--- src/rtl/shift_pkg.sv ---
// Shared encodings for the shift sequencer and ALU decode: op codes, FSM states, default widths.
package shift_pkg;

   localparam int WIDTH_DEF = 32;
   localparam int AMT_W_DEF = 5;

   // 3'b101..3'b111 all decode as PASS
   typedef enum logic [2:0] {
      OP_SHL  = 3'b000,
      OP_SHR  = 3'b001,
      OP_SHRA = 3'b010,
      OP_ROL  = 3'b011,
      OP_ROR  = 3'b100,
      OP_PASS = 3'b101
   } op_e;

   typedef enum logic [1:0] {
      ST_IDLE  = 2'b00,
      ST_SHIFT = 2'b01,
      ST_DONE  = 2'b10
   } state_e;

endpackage

--- src/rtl/shift1_unit.sv ---
// Combinational one-bit shift/rotate step; unknown op codes pass the value through unchanged.
module shift1_unit
   import shift_pkg::*;
#(
   parameter int WIDTH = WIDTH_DEF
) (
   input  logic [WIDTH-1:0] value_i,
   input  logic [2:0]       op_i,
   output logic [WIDTH-1:0] next_value_o
);

   always_comb begin
      next_value_o = value_i;
      case (op_i)
         OP_SHL:  next_value_o = {value_i[WIDTH-2:0], 1'b0};
         OP_SHR:  next_value_o = {1'b0, value_i[WIDTH-1:1]};
         OP_SHRA: next_value_o = {value_i[WIDTH-1], value_i[WIDTH-1:1]};
         OP_ROL:  next_value_o = {value_i[WIDTH-2:0], value_i[WIDTH-1]};
         OP_ROR:  next_value_o = {value_i[0], value_i[WIDTH-1:1]};
         default: next_value_o = value_i;
      endcase
   end

endmodule

--- src/rtl/shift_sequencer.sv ---
// Multi-cycle shifter: one bit per clock for num_shifts mod 2**AMT_W steps, then a one-cycle done strobe.
// start is only sampled in IDLE; busy and done are registered so no input reaches an output combinationally.
module shift_sequencer
   import shift_pkg::*;
#(
   parameter int WIDTH = WIDTH_DEF,
   parameter int AMT_W = AMT_W_DEF
) (
   input  logic             clk,
   input  logic             clr,
   input  logic             start,
   input  logic [2:0]       op,
   input  logic [WIDTH-1:0] operand,
   input  logic [31:0]      num_shifts,
   output logic             busy,
   output logic             done,
   output logic [WIDTH-1:0] result
);

   state_e             state_q;
   logic [WIDTH-1:0]   result_q;
   logic [WIDTH-1:0]   result_d;
   logic [AMT_W-1:0]   count_q;
   logic [2:0]         op_q;
   logic               busy_q;
   logic               done_q;

   // Only the low AMT_W bits of the count matter; multiples of 2**AMT_W act as zero.
   logic unused_ns_hi;
   assign unused_ns_hi = ^num_shifts[31:AMT_W];

   shift1_unit #(.WIDTH(WIDTH)) u_shift1 (
      .value_i      (result_q),
      .op_i         (op_q),
      .next_value_o (result_d)
   );

   always_ff @(posedge clk or posedge clr) begin
      if (clr) begin
         state_q  <= ST_IDLE;
         result_q <= '0;
         count_q  <= '0;
         op_q     <= '0;
         busy_q   <= 1'b0;
         done_q   <= 1'b0;
      end else begin
         case (state_q)
            ST_IDLE: begin
               done_q <= 1'b0;
               if (start) begin
                  result_q <= operand;
                  op_q     <= op;
                  count_q  <= num_shifts[AMT_W-1:0];
                  busy_q   <= 1'b1;
                  if (num_shifts[AMT_W-1:0] != '0) begin
                     state_q <= ST_SHIFT;
                  end else begin
                     state_q <= ST_DONE;
                     done_q  <= 1'b1;
                  end
               end
            end
            ST_SHIFT: begin
               result_q <= result_d;
               count_q  <= count_q - AMT_W'(1);
               if (count_q == AMT_W'(1)) begin
                  state_q <= ST_DONE;
                  done_q  <= 1'b1;
               end
            end
            ST_DONE: begin
               state_q <= ST_IDLE;
               busy_q  <= 1'b0;
               done_q  <= 1'b0;
            end
            default: begin
               state_q <= ST_IDLE;
               busy_q  <= 1'b0;
               done_q  <= 1'b0;
            end
         endcase
      end
   end

   assign busy   = busy_q;
   assign done   = done_q;
   assign result = result_q;

endmodule

--- config.mk ---
export PLATFORM = asap7
export DESIGN_NAME = shift_sequencer
export DESIGN_NICKNAME = d
export VERILOG_FILES = /design/src/rtl/shift_pkg.sv /design/src/rtl/shift1_unit.sv /design/src/rtl/shift_sequencer.sv
export SDC_FILE = /design/constraint.sdc
export NUM_CORES = 1
export LEC_CHECK = 0
export BUFFER_PORTS_ARGS = -buffer_cell BUFx2_ASAP7_75t_R
export CORE_MARGIN = 1
export CORE_UTILIZATION = 45
export CORNER = BC
export DETAILED_ROUTE_END_ITERATION = 12
export HOLD_SLACK_MARGIN = 5.0
export PLACE_DENSITY_LB_ADDON = 0.12
export RECOVER_POWER = 25
export SYNTH_ARGS = -nofsm -noshare
export SYNTH_HDL_FRONTEND = slang
export SYNTH_SLANG_ARGS = --single-unit
--- constraint.sdc ---
# times in ps, capacitances in fF
create_clock -name clk -period 170 [get_ports clk]
set_clock_uncertainty 20 [all_clocks]
set_input_delay 17 -clock clk [delete_from_list [all_inputs] [get_ports clk]]
set_output_delay 17 -clock clk [all_outputs]
set_load 2 [all_outputs]
======== Word level (Yosys, flattened, before mapping) ========
Cells that the tools add are included.
operators by class
  add/sub/neg operators ................... 1
  eq/ne operators ......................... 11
  multiplexer cells ....................... 15
  bitwise logic cells ..................... 1
  reduce and logical (&&, ||, !) cells .... 10
operators with widths
  cell                                               count
  case mux 32 bit (5 select lines)                   1
  case mux 32 bit (2 select lines)                   1
  two-way mux 32 bit                                 1
  case mux 5 bit (2 select lines)                    1
  AND reduction 2 bit                                4
  == test 3 x 2 -> 1 bit (second input constant)     2
  two-way mux 2 bit                                  3
  != test 2 bit (second input constant)              3
  != test 6 x 1 -> 1 bit (second input constant)     1
  == test 5 x 1 -> 1 bit (second input constant)     1
  two-way mux 5 bit                                  1
  != test 5 x 1 -> 1 bit (second input constant)     1
  nonzero test 5 bit                                 1
  subtractor 5 x 1 -> 5 bit (second input constant)  1
  two-way mux 1 bit                                  4
  case mux 1 bit (2 select lines)                    2
  case mux 2 bit (2 select lines)                    1
  AND reduction 4 bit                                1
  == test 3 x 1 -> 1 bit (second input constant)     1
  == test 3 bit (second input constant)              1
  zero test 3 bit                                    1
  AND reduction 3 bit                                1
  == test 2 x 1 -> 1 bit (second input constant)     1
  zero test 2 bit                                    1
  2 further kinds                                    2
word-level totals
  flip-flop bits (word level) ............. 44
  input bits .............................. 70
  output and inout port bits .............. 34
  word-level logic and storage cells ...... 45

======== Longest topological paths before layout ========
Gate-level depths: netlist of the first run.
  word-level depth ........................ 4
  depth in mapped cells ................... 6
  gate-level depth less buffers ........... 4

======== Hierarchy ========
Synthesis of the first run repeated with hierarchy kept, for this count alone.
second synthesis, totals
  cell total of the unflattened synthesis .. 474
  area total of the unflattened synthesis .. 63.540 um^2
modules (own cells, without submodules)
  module           times used  cells an instance  area an instance (um^2)  seq. area each (um^2)
  shift_sequencer  1           281                37.252                   16.680
  shift1_unit      1           193                26.288                   0.000

======== Worst setup path after synthesis of the first run ========
Ideal clock, no wire load.
  path type ............................... reg2reg
  start point ............................. reg state_q[1]
  end point ............................... reg result_q[1], in the netlist result[1]
  setup time .............................. 14.7 ps
  arrival time ............................ 158.2 ps
  required time ........................... 135.3 ps
  path slack .............................. -22.9 ps
  cell stages (with the launch flop) ...... 7
  buffers on the path ..................... 2
  period minus slack after synthesis ...... 192.9 ps
  path through ............................ DFFASRHQNx1 > INVx2 > AO221x1 > BUFx6f > BUFx3 > NAND2x1 > OA21x2
between the ends
  longest elaborated chain between the ends .. 3
  elaborated cells between the ends (all ways) .. 7
  those cells by class .................... eq/ne: 3; mux: 1; reduce/logical: 3
ends and longest elaborated chain
  item                                                              RTL line               source
  start: declaration                                                shift_sequencer.sv:20  state_e state_q;
  start signal: assignment                                          shift_sequencer.sv:40  state_q <= ST_IDLE;
  start signal: assignment                                          shift_sequencer.sv:56  state_q <= ST_SHIFT;
  start signal: assignment                                          shift_sequencer.sv:58  state_q <= ST_DONE;
  == test 2 x 1 -> 1 bit / zero test 2 bit (equally long branches)  shift_sequencer.sv:47  case (state_q)
  != test 6 x 1 -> 1 bit (no line), or another cell as far along    n/a
  AND reduction 3 bit (no line)                                     n/a
  end signal: assignment                                            shift_sequencer.sv:51  result_q <= operand;
  end signal: assignment                                            shift_sequencer.sv:64  result_q <= result_d;
  end: declaration                                                  shift_sequencer.sv:21  logic [WIDTH-1:0] result_q;
Parallel ways exist; a longest one is shown, timed or not.
A chain may end at the register's enable or synchronous reset.

======== Worst setup path after layout of the first run ========
  start point ............................. reg op_q[1]
  end point ............................... reg result_q[20], in the netlist result[20]
between the ends
  longest elaborated chain between the ends .. 3
  elaborated cells between the ends (all ways) .. 9
  those cells by class .................... eq/ne: 5; mux: 2; reduce/logical: 2
ends and longest elaborated chain
  item                                                                               RTL line               source
  start: declaration                                                                 shift_sequencer.sv:24  logic [2:0] op_q;
  start signal: assignment                                                           shift_sequencer.sv:52  op_q <= op;
  == test 3 bit, or another cell as far along                                        shift1_unit.sv:14      case (op_i)
  case mux 32 bit (5 select lines) / != test 6 x 1 -> 1 bit (equally long branches)  n/a
  case mux 32 bit (2 select lines) / AND reduction 3 bit (equally long branches)     n/a
Parallel ways exist; a longest one is shown, timed or not.

==> parameters.txt, run 1 <==
Parameter                              Value

Cells and area
  Non-filler instance count after layout ... 700
  Number of diodes added for antenna fixing ... 0
  Relative area change from synthesis to final layout ... 55.4%
  Utilization after layout ... 0.724
  # nets final ... 697
  Count of filler cells inserted in the layout ... 537
  Fin area ... 70.0 um^2
  Proportion of layout cells with a drive suffix above 1 ... 0.597

Yosys
  Synth warn ... 1
  Primary flip-flop cell chosen by synthesis mapping ... DFFASRHQNx1_ASAP7_75t_R
  Main combinational cell family by area after synthesis ... compound AO/OA/AOI/OAI gates
  Share of synthesized cell area in full adder, half adder and majority cells ... 0
  Cell variety after synth ... 33
  Area share of and/or/nand/nor cells after synthesis ... 0.115
  Dominant cell type by area after synthesis ... DFFASRHQNx1_ASAP7_75t_R
  Area fraction in compound gates after synthesis ... 0.400
  Dominant cell by count in the synthesized netlist ... INVx1_ASAP7_75t_R
  Leading post-synthesis cells by cell area ... DFFASRHQNx1_ASAP7_75t_R, AOI211x1_ASAP7_75t_R, OA21x2_ASAP7_75t_R
  Yosys top cell area share ... 0.371
  Most frequent cells after synthesis ... INVx1_ASAP7_75t_R, DFFASRHQNx1_ASAP7_75t_R, OA21x2_ASAP7_75t_R, AO21x1_ASAP7_75t_R, NAND2x1_ASAP7_75t_R
  Sequential share of the synthesized area ... 0.371
  Share of async-settable or async-resettable flops after synthesis ... 1.00
  Synthesized area divided by synthesized cell count ... 0.136 um^2
  Post-synth design cell area ... 45.0 um^2
  Post-synthesis share of cell area spent on xor and xnor gates ... 0.00713
  Register bit total from synthesis ... 44
  Post-Syn Instances ... 332

Floorplan
  Core ar. ... 96.6 um^2
  Y dimension of the die ... 12 um
  Row Count ... 36
  Horizontal die dimension ... 12 um
  Die outline area ... 144 um^2
  Effective utilization at floorplan ... 0.466
  I/O Pins ... 104

Outcome
  Violated checks ... setup timing
  Run status ... finished with violations

Timing
  Tcrit/Tclk final ... 1.19
  Number of hold-slack violations in the final timing report ... 0
  Achievable frequency ... 4.95 GHz
  Final sum of negative setup slack ... -1132 ps
  Max Transition Viols Final ... 0
  Setup repair after global routing missed its margin ... yes
  Count of final setup violators ... 43
  Transition at the pin with the smallest max-transition slack ... 179 ps
  Final setup slack of the worst path ... -32.2 ps
  Max-slew headroom ... 0.441
  Final period demand of the worst path ... 202 ps

CTS
  Clk sinks ... 44
  CTS tree ... built
  Htree depth ... 2
  Clock insertion delay at the later pin of the skew report ... 43 ps
  Clock transition time at the flip-flop clock pins of the worst setup and hold paths ... 32 ps
  Number of buffers created by CTS ... 5
  Buffer type at the clock tree root ... BUFx2_ASAP7_75t_R
  Maximum clock insertion buffer count ... 2

Power
  Worst ir drop on vdd ... 16.4 mV
  Reported net switching power ... 1780 uW
  Leak pwr ... 0.0365 uW
  Relative contribution of the clock network to total power ... 0.053
  Share of power burned in registers ... 0.212
  Power per standard cell area ... 61400 nW/um^2
  Switching part of the total ... 0.415
  Combinational Power Share ... 0.734
  Int Pwr ... 2510 uW

Worst setup path
  Worst R2R Setup Slack ... -32 ps
  Reg-to-reg startpoint ... op_q[1]
  Worst Setup Path Type ... reg2reg
  Reg-to-reg critical path endpoint ... result[20]
  Data arrival time of the critical path ... 213 ps
  Largest fanout on the critical path ... 11
  Kind of start point of the critical path ... flop
  Worst path required time ... 180 ps
  End point of the critical path ... result[20]
  Reg2Reg Depth ... 5
  Type of destination of the critical path ... flop
  Crit. Startpoint ... op_q[1]

Global routing
  Pin count of the biggest net entering global routing ... 45
  GRT Residual Overflow ... 0
  Global-route wire length before repair ... 1.80 mm
  Tot GR Track Use ... 0.0913
  Via count of the first global-routing pass ... 4086

Detailed routing
  Antenna-violating nets left ... 0
  Number of design rule violations left after detail routing ... 0
  Via Count ... 4374
  Number of detailed-route iterations in the first pass ... 4
  Via density per instance ... 6.25
  Average wire per cell in the routed design ... 1.63 um
  Total Wirelength ... 1.14 mm
  Detailed router's first-iteration violation count ... 89

Placed design
  Total placed instance area ... 56.8 um^2
  GP Congestion ... 0.517
  Number of port buffers ... 76
  Detailed placer's ending HPWL ... 724 um
  DP Cell Count ... 541

Job
  Maxcap violations ... 0

Hold path
  Class of the tightest hold or removal check ... in2reg
==> critical path, cell delays in order, from the launching register on <==
cell                     delay [ps]
DFFASRHQNx1_ASAP7_75t_R          59
XOR2x2_ASAP7_75t_R               36
OAI21x1_ASAP7_75t_R              19
BUFx6f_ASAP7_75t_R               23
AOI211x1_ASAP7_75t_R             12
OA21x2_ASAP7_75t_R               19
==> repair_timing <==
item | 4_1_cts | 5_1_grt
pin swaps | 6 | 11
setup endpoints to repair | 40 | 54
resized for setup | 9 | 16
hold endpoints to repair | 88 | 9
hold buffers | 111 | 9
setup buffers | 4 | 27
==> power groups by stage <==
stage                     Clock (uW)  Sequential, uW  Combinational (uW)
after global routing             239             925                3270
after global placement             0             924                2780
final                            229             912                3150
after detailed placement           0             926                2790
after CTS                        229             909                2900
after floorplan                    0             946                2220
==> through the flow <==
stage                     hold WS (ps)  setup WS, ps  total power (uW)
after floorplan                   1.88         -20.2              3160
after detailed placement          13.7         -29.1              3710
after global routing              5.41         -36.9              4440
after global placement            13.6         -25.9              3700
after CTS                         4.07         -29.5              4040
final                             4.79         -32.2              4290
==> area by class of cell <==
class                           instances  area (um^2)  share of cell area
Clock buffer                            6        0.598             0.00855
Tie cell                               44         1.92              0.0275
Sequential cell                        44         16.7               0.238
Clock inverter                          2        0.160             0.00229
Tap cell                               72         2.10              0.0300
Inverter                               50         2.29              0.0327
Multi-Input combinational cell        210         23.9               0.342
Timing Repair Buffer                  272         22.3               0.319
==> logic make-up after synthesis <==
group | Yosys count
compound gates | 151
buf+inv | 77
simple gates | 57
flops | 44
xor+xnor | 2
other cells | 1
==> routing by layer <==
layer,wire (um),share of wire,GRT usage
M3,583,0.51,0.189
M6,0,0,0
M2,422,0.37,0.204
M7,0,0,0
M5,50,0.044,0.0297
M4,86,0.075,0.0223
==> state kept, by name, indices dropped and copies added, names as in the netlist <==
| register | cells |
|---|---|
| result | 32 |
| count_q | 5 |
| state_q | 2 |
| busy | 1 |
| done | 1 |
| op_q | 3 |
==> worst min path at each step <==
stage                 from         end  slack (ps)  cells after the start
6_report       operand[20]  result[20]           5                      5
5_1_grt        operand[19]  result[19]           5                      5
4_1_cts        operand[16]  result[16]           4                      5
3_5_place_dp         op[1]     op_q[1]          14                      2
3_3_place_gp         op[1]     op_q[1]          14                      2
2_1_floorplan        op[0]     op_q[0]           2                      1
==> placed cells by master (no fill, tap or decap), types with 3 or more instances in the layout <==
cell type                netlist  final
OA211x2_ASAP7_75t_R           31     31
INVx1_ASAP7_75t_R             47     45
AOI211x1_ASAP7_75t_R          30     30
TIEHIx1_ASAP7_75t_R            1     44
BUFx6f_ASAP7_75t_R             6     22
AO32x1_ASAP7_75t_R             3      3
AO21x1_ASAP7_75t_R            38     36
DFFASRHQNx1_ASAP7_75t_R       44     44
BUFx3_ASAP7_75t_R              3     51
BUFx2_ASAP7_75t_R             16    201
OA21x2_ASAP7_75t_R            40     40
AND4x1_ASAP7_75t_R             3      3
OR2x2_ASAP7_75t_R              4      4
NAND2x1_ASAP7_75t_R           33     32
BUFx4f_ASAP7_75t_R             2      3
INVx2_ASAP7_75t_R              2      4
NOR2x1_ASAP7_75t_R             5      4
Power figures use the tool's default switching activity.
==> inputs of run 2 (changes only) <==
--- a/config.mk
+++ b/config.mk
@@ -11,7 +11,7 @@
 export CORNER = BC
 export DETAILED_ROUTE_END_ITERATION = 12
 export HOLD_SLACK_MARGIN = 5.0
-export PLACE_DENSITY_LB_ADDON = 0.12
+export PLACE_DENSITY = 0.74
 export RECOVER_POWER = 25
 export SYNTH_ARGS = -nofsm -noshare
 export SYNTH_HDL_FRONTEND = slang
==> parameters.txt, run 2 (same netlist as run 1, synthesis figures left out) <==
Parameter                              Value

Placed design
  Number of port buffers ... 76 (unchanged)
  GP Congestion ... 0.536 (was 0.517)
  Detailed placer's ending HPWL ... 774 um (was 724 um)
  DP Cell Count ... 550 (was 541)

Cells and area
  Number of diodes added for antenna fixing ... 0 (unchanged)
  Proportion of layout cells with a drive suffix above 1 ... 0.614 (was 0.597)
  Relative area change from synthesis to final layout ... 59.7% (was 55.4%)
  Top library cells by usage in the layout, fill and taps aside ... BUFx2_ASAP7_75t_R, BUFx3_ASAP7_75t_R, DFFASRHQNx1_ASAP7_75t_R, TIEHIx1_ASAP7_75t_R, INVx1_ASAP7_75t_R (was BUFx2_ASAP7_75t_R, BUFx3_ASAP7_75t_R, INVx1_ASAP7_75t_R)
  # nets final ... 719 (was 697)
  Max reg flops ... 32 (unchanged)
  Commonest non-fill, non-tap cell in the layout ... BUFx2_ASAP7_75t_R (unchanged)
  Non-filler instance count after layout ... 722 (was 700)
  Count of filler cells inserted in the layout ... 475 (was 537)

Timing
  Achievable frequency ... 4.99 GHz (was 4.95 GHz)
  Final period demand of the worst path ... 200 ps (was 202 ps)
  Count of final setup violators ... 40 (was 43)
  Number of hold-slack violations in the final timing report ... 0 (unchanged)
  Final setup slack of the worst path ... -30.4 ps (was -32.2 ps)
  Max-slew headroom ... 0.537 (was 0.441)
  Tcrit/Tclk final ... 1.18 (was 1.19)
  Transition at the pin with the smallest max-transition slack ... 148 ps (was 179 ps)
  Max Transition Viols Final ... 0 (unchanged)
  Setup repair after global routing missed its margin ... yes (unchanged)

CTS
  Buffer type at the clock tree root ... BUFx2_ASAP7_75t_R (unchanged)
  Htree depth ... 2 (unchanged)
  Clock insertion delay at the later pin of the skew report ... 43 ps (about the same)
  Clock transition time at the flip-flop clock pins of the worst setup and hold paths ... 34 ps (was 32 ps)
  Clk sinks ... 44 (unchanged)
  Maximum clock insertion buffer count ... 2 (unchanged)
  Number of buffers created by CTS ... 5 (unchanged)
  CTS tree ... built (unchanged)

Power
  Power after layout ... 4460 uW (was 4290 uW)
  Int Pwr ... 2630 uW (was 2510 uW)
  Power per standard cell area ... 62100 nW/um^2 (was 61400 nW/um^2)
  Worst ir drop on vdd ... 23.5 mV (was 16.4 mV)
  Relative contribution of the clock network to total power ... 0.049 (was 0.053)
  Leak pwr ... 0.0379 uW (was 0.0365 uW)
  Reported net switching power ... 1840 uW (was 1780 uW)
  Share of power burned in registers ... 0.196 (was 0.212)
  Switching part of the total ... 0.411 (was 0.415)
  Combinational Power Share ... 0.755 (was 0.734)

Detailed routing
  Total Wirelength ... 1.25 mm (was 1.14 mm)
  Antenna-violating nets left ... 0 (unchanged)
  Average wire per cell in the routed design ... 1.74 um (was 1.63 um)
  Number of design rule violations left after detail routing ... 0 (unchanged)
  Number of detailed-route iterations in the first pass ... 4 (unchanged)
  Via Count ... 4600 (was 4374)
  Detailed router's first-iteration violation count ... 90 (was 89)
  Via density per instance ... 6.37 (was 6.25)

Global routing
  Most Crowded Layer GR ... M2 (unchanged)
  GR Util M4 ... 0.0269 (was 0.0223)
  Global-route wire length before repair ... 1.99 mm (was 1.80 mm)
  GR Util M3 ... 0.205 (was 0.189)
  Pin count of the biggest net entering global routing ... 45 (unchanged)
  Via count of the first global-routing pass ... 4208 (was 4086)
  Tot GR Track Use ... 0.103 (was 0.0913)
  GRT Residual Overflow ... 0 (unchanged)
  M2 global-route usage ... 0.240 (was 0.204)

Worst setup path
  Type of destination of the critical path ... flop (unchanged)
  Top Family by Delay on Critical Path ... compound AO/OA/AOI/OAI gates (was flip-flops)
  Ordered cell list for the critical path ... BUFx3 -> AOI21x1 -> AO221x2 -> BUFx3 -> AO21x1 -> OA21x2 (was XOR2x2 -> OAI21x1 -> BUFx6f -> AOI211x1 -> OA21x2)
  Worst Setup Path Type ... reg2reg (unchanged)
  Largest fanout on the critical path ... 6 (was 11)
  Worst Path Buf+Inv ... 2 (was 1)
  Most repeated library cell on the critical path ... BUFx3_ASAP7_75t_R
  Biggest cell delay along the critical path ... 52 ps (was 59 ps)
  Data arrival time of the critical path ... 210 ps (was 213 ps)
  Kind of start point of the critical path ... flop (unchanged)
  Worst path required time ... 179 ps (was 180 ps)
  Max stage delay cell, worst path ... DFFASRHQNx1_ASAP7_75t_R (unchanged)

Outcome
  Run status ... finished with violations (unchanged)
  Violated checks ... setup timing (unchanged)

Floorplan
  Effective utilization at floorplan ... 0.466 (unchanged)
  Y dimension of the die ... 12 um (unchanged)
  Core ar. ... 96.6 um^2 (unchanged)
  I/O Pins ... 104 (unchanged)
  Die outline area ... 144 um^2 (unchanged)
  Horizontal die dimension ... 12 um (unchanged)
  Row Count ... 36 (unchanged)

Hold path
  Class of the tightest hold or removal check ... in2reg (unchanged)

Job
  Maxcap violations ... 0 (unchanged)
[run 2: cell count changes in the layout (fill, tap and decap cells not counted), moves of 2 or more]
cell,before,now
INVx4_ASAP7_75t_R,2,0
INVx1_ASAP7_75t_R,45,42
INVx2_ASAP7_75t_R,4,7
BUFx2_ASAP7_75t_R,201,197
BUFx3_ASAP7_75t_R,51,79
BUFx4f_ASAP7_75t_R,3,1
[run 2: cell type report]
class                           count  area [um^2]  share of cell area
Tie cell                           44         1.92              0.0268
Tap cell                           72         2.10              0.0292
Clock buffer                        6        0.539             0.00751
Clock inverter                      2        0.175             0.00243
Inverter                           50         2.32              0.0323
Multi-Input combinational cell    211         24.1               0.335
Sequential cell                    44         16.7               0.232
Timing Repair Buffer              293         24.1               0.335
[run 2: path summary, 6_finish.rpt]
check	startpoint	end	slack, ps	cells past startpoint
worst max register to register	op_q[0]	result[5]	-30	6
max in group asynchronous	clr	result[28]	65	6
worst min register to register	busy	busy	28	2
worst max-delay path	op_q[0]	result[5]	-30	6
min in group asynchronous	clr	result[12]	32	6
worst min-delay path	start	state_q[1]	7	5
[run 2: what timing repair did]
| action | in CTS | in global routing |
|---|---|---|
| setup buffers | 4 | 29 |
| hold endpoints to repair | 87 | 10 |
| hold buffers | 115 | 10 |
| cloned | 7 | 0 |
| gates resized for setup | 22 | 17 |
| endpoints found under the setup margin | 41 | 61 |
| pin swaps | 10 | 3 |
[run 2: per-stage QoR]
step	instance area [um^2]	setup slack, ps	TNS [ps]	hold WS (ps)	util
after CTS	68.5	-27.7	-876	4.14	0.709
after global placement	57.6	-22.7	-694	13.5	0.597
final	71.9	-30.4	-925	6.81	0.744
after detailed placement	57.6	-24.8	-764	13.9	0.597
after floorplan	47.1	-20.2	-631	1.88	-
after global routing	71.9	-36.3	-1146	5.30	0.744
[run 2: routing by layer]
metal / vias to the layer above / share of wire / wire [um]
M1: 1757 / - / -
M2: 2443 / 0.35 / 438
M3: 352 / 0.50 / 633
M4: 48 / 0.11 / 134
M5: 0 / 0.037 / 47
M6: 0 / 0 / 0
M7: - / 0 / 0
[run 2: worst min-delay path, stage by stage]
cell,delay [ps]
BUFx2_ASAP7_75t_R,10
BUFx2_ASAP7_75t_R,13
BUFx3_ASAP7_75t_R,14
AND3x1_ASAP7_75t_R,14
OA21x2_ASAP7_75t_R,16
[run 2: power by group through the flow]
| stage | Clock [uW] | Combinational (uW) | Sequential, uW |
|---|---|---|---|
| 6_report | 218 | 3370 | 873 |
| 5_1_grt | 231 | 3500 | 885 |
| 4_1_cts | 219 | 3120 | 877 |
| 2_1_floorplan | 0 | 2220 | 946 |
| 3_3_place_gp | 0 | 2860 | 888 |
| 3_5_place_dp | 0 | 2890 | 890 |
==> inputs of run 3 (changes only) <==
==> constraint.sdc (replaced) <==
# times in ps, capacitances in fF
create_clock -name clk -period 180 [get_ports clk]
set_clock_uncertainty 20 [all_clocks]
set_input_delay 18 -clock clk [delete_from_list [all_inputs] [get_ports clk]]
set_output_delay 18 -clock clk [all_outputs]
set_load 2 [all_outputs]
==> parameters.txt, run 3 (same netlist as run 1, synthesis figures left out) <==
Parameter                              Value

Worst setup path
  Kind of start point of the critical path ... flop (unchanged)
  Worst path required time ... 188 ps (was 179 ps)
  Max stage delay cell, worst path ... DFFASRHQNx1_ASAP7_75t_R (unchanged)
  Reg-to-reg startpoint ... op_q[1] (was op_q[0])
  Data arrival time of the critical path ... 211 ps (was 210 ps)
  Worst Path Buf+Inv ... 1 (was 2)
  Crit. Startpoint ... op_q[1] (was op_q[0])
  Top Family by Delay on Critical Path ... compound AO/OA/AOI/OAI gates (unchanged)
  Biggest cell delay along the critical path ... 58 ps (was 52 ps)
  Worst Setup Path Type ... reg2reg (unchanged)
  Reg-to-reg critical path endpoint ... result[14] (was result[5])
  Largest fanout on the critical path ... 18 (was 6)
  Reg2Reg Depth ... 5 (was 6)
  Ordered cell list for the critical path ... AOI21x1 -> AO221x2 -> BUFx6f -> AO21x1 -> OA21x2 (was BUFx3 -> AOI21x1 -> AO221x2 -> BUFx3 -> AO21x1 -> OA21x2)
  Worst R2R Setup Slack ... -23 ps (was -30 ps)
  Type of destination of the critical path ... flop (unchanged)

Floorplan
  Y dimension of the die ... 12 um (unchanged)
  Effective utilization at floorplan ... 0.466 (unchanged)
  Core ar. ... 96.6 um^2 (unchanged)
  Die outline area ... 144 um^2 (unchanged)
  Row Count ... 36 (unchanged)
  I/O Pins ... 104 (unchanged)
  Horizontal die dimension ... 12 um (unchanged)

Hold path
  Hold Path Cell Cnt ... 5 (unchanged)
  Worst min-delay path startpoint ... operand[15] (was start)
  Class of the tightest hold or removal check ... in2reg (unchanged)
  Hold endpoint ... result[15] (was state_q[1])

Outcome
  Run status ... finished with violations (unchanged)
  Violated checks ... setup timing (unchanged)

Cells and area
  Non-filler instance count after layout ... 629 (was 722)
  Commonest non-fill, non-tap cell in the layout ... BUFx2_ASAP7_75t_R (unchanged)
  Relative area change from synthesis to final layout ... 41.3% (was 59.7%)
  Top library cells by usage in the layout, fill and taps aside ... BUFx2_ASAP7_75t_R, INVx1_ASAP7_75t_R, DFFASRHQNx1_ASAP7_75t_R, TIEHIx1_ASAP7_75t_R, OA21x2_ASAP7_75t_R (was BUFx2_ASAP7_75t_R, BUFx3_ASAP7_75t_R, DFFASRHQNx1_ASAP7_75t_R, TIEHIx1_ASAP7_75t_R, INVx1_ASAP7_75t_R)
  Max reg flops ... 32 (unchanged)
  Number of diodes added for antenna fixing ... 0 (unchanged)
  Proportion of layout cells with a drive suffix above 1 ... 0.537 (was 0.614)
  # nets final ... 627 (was 719)

Timing
  Max-slew headroom ... 0.529 (was 0.537)
  Worst Hold Slack ... 6.54 ps (was 6.81 ps)
  Final period demand of the worst path ... 203 ps (was 200 ps)
  Final setup slack of the worst path ... -22.6 ps (was -30.4 ps)
  Achievable frequency ... 4.93 GHz (was 4.99 GHz)
  Number of hold-slack violations in the final timing report ... 0 (unchanged)
  Count of final setup violators ... 32 (was 40)
  Transition at the pin with the smallest max-transition slack ... 151 ps (was 148 ps)
  Setup repair after global routing missed its margin ... yes (unchanged)
  Max Transition Viols Final ... 0 (unchanged)
  Tcrit/Tclk final ... 1.13 (was 1.18)

Detailed routing
  Antenna-violating nets left ... 0 (unchanged)
  Average wire per cell in the routed design ... 1.68 um (was 1.74 um)
  Via density per instance ... 6.38 (was 6.37)
  Total Wirelength ... 1.06 mm (was 1.25 mm)
  Via Count ... 4014 (was 4600)
  Number of design rule violations left after detail routing ... 0 (unchanged)
  Number of detailed-route iterations in the first pass ... 4 (unchanged)
  Detailed router's first-iteration violation count ... 160 (was 90)

Global routing
  Via count of the first global-routing pass ... 3891 (was 4208)
  Tot GR Track Use ... 0.0898 (was 0.103)
  Pin count of the biggest net entering global routing ... 45 (unchanged)
  Global-route wire length before repair ... 1.76 mm (was 1.99 mm)
  GRT Residual Overflow ... 0 (unchanged)

Power
  Leak pwr ... 0.0320 uW (was 0.0379 uW)
  Worst ir drop on vdd ... 18.3 mV (was 23.5 mV)
  Power per standard cell area ... 58100 nW/um^2 (was 62100 nW/um^2)

CTS
  Maximum clock insertion buffer count ... 2 (unchanged)
  Clk sinks ... 44 (unchanged)
  Clock transition time at the flip-flop clock pins of the worst setup and hold paths ... 30 ps (was 34 ps)
  Buffer type at the clock tree root ... BUFx2_ASAP7_75t_R (unchanged)
  Clock insertion delay at the later pin of the skew report ... 41 ps (was 43 ps)
  Htree depth ... 2 (unchanged)
  Number of buffers created by CTS ... 5 (unchanged)
  CTS tree ... built (unchanged)

Placed design
  Detailed placer's ending HPWL ... 737 um (was 774 um)
  DP Cell Count ... 530 (was 550)
  Number of port buffers ... 76 (unchanged)
  GP Congestion ... 0.534 (was 0.536)

Job
  Maxcap violations ... 0 (unchanged)
[run 3: cell types whose count changed in the layout (fill, tap and decap cells not counted), moves of 5 or more]
cell,delta
INVx2_ASAP7_75t_R,-5
BUFx2_ASAP7_75t_R,-25
BUFx6f_ASAP7_75t_R,-6
BUFx3_ASAP7_75t_R,-61
INVx1_ASAP7_75t_R,+5
[run 3: power breakdown]
group	internal, uW	switching [uW]
logic	1360	1230
registers	678	229
clock network	87.8	119
total	2120	1570
[run 3: final cells by class]
cell class | instances | area, um^2
fill | 517 | 33.0
clock buffer | 7 | 0.714
tap | 72 | 2.10
sequential | 44 | 16.7
timing repair buffer | 202 | 16.2
tie | 44 | 1.92
multi-input combinational | 210 | 23.8
inverter | 50 | 2.25
[run 3: worst reg2reg max path: cells and delay by family, from the launching register on]
family,cells,stage delay [ps]
AOI/OAI and AO/OA,4,89
DFF,1,58
buffers and inverters,1,24
[run 3: metrics by stage]
stage | setup TNS [ps] | area (um^2) | utilization | total power, uW | setup WS (ps)
after floorplan | -312 | 47.1 | - | 2990 | -10.2
after global placement | -373 | 55.7 | 0.577 | 3380 | -14.2
after detailed placement | -441 | 55.7 | 0.577 | 3410 | -16.0
after CTS | -500 | 63.6 | 0.658 | 3690 | -17.8
after global routing | -704 | 63.6 | 0.659 | 3840 | -24.5
final | -599 | 63.6 | 0.659 | 3700 | -22.6
[run 3: worst max-delay path by stage]
stage,endpoint,cells after the start
2_1_floorplan,result[10],5
3_3_place_gp,result[31],5
3_5_place_dp,result[18],5
4_1_cts,result[31],5
5_1_grt,result[31],5
6_report,result[14],5
[run 3: metal layers]
metal / up-vias / wire, um / GRT usage
M1: 1568 / - / -
M2: 2146 / 398 / 0.203
M3: 257 / 528 / 0.185
M4: 43 / 90 / 0.0242
M5: 0 / 39 / 0.0255
M6: 0 / 0 / 0
M7: - / 0 / 0
[run 3: what timing repair did]
action	CTS	global route
setup buffers	2	0
hold endpoints to repair	88	0
hold buffers	90	0
setup endpoints to repair	36	36
cloned	0	0
pin swaps	4	7
resized for setup	7	2
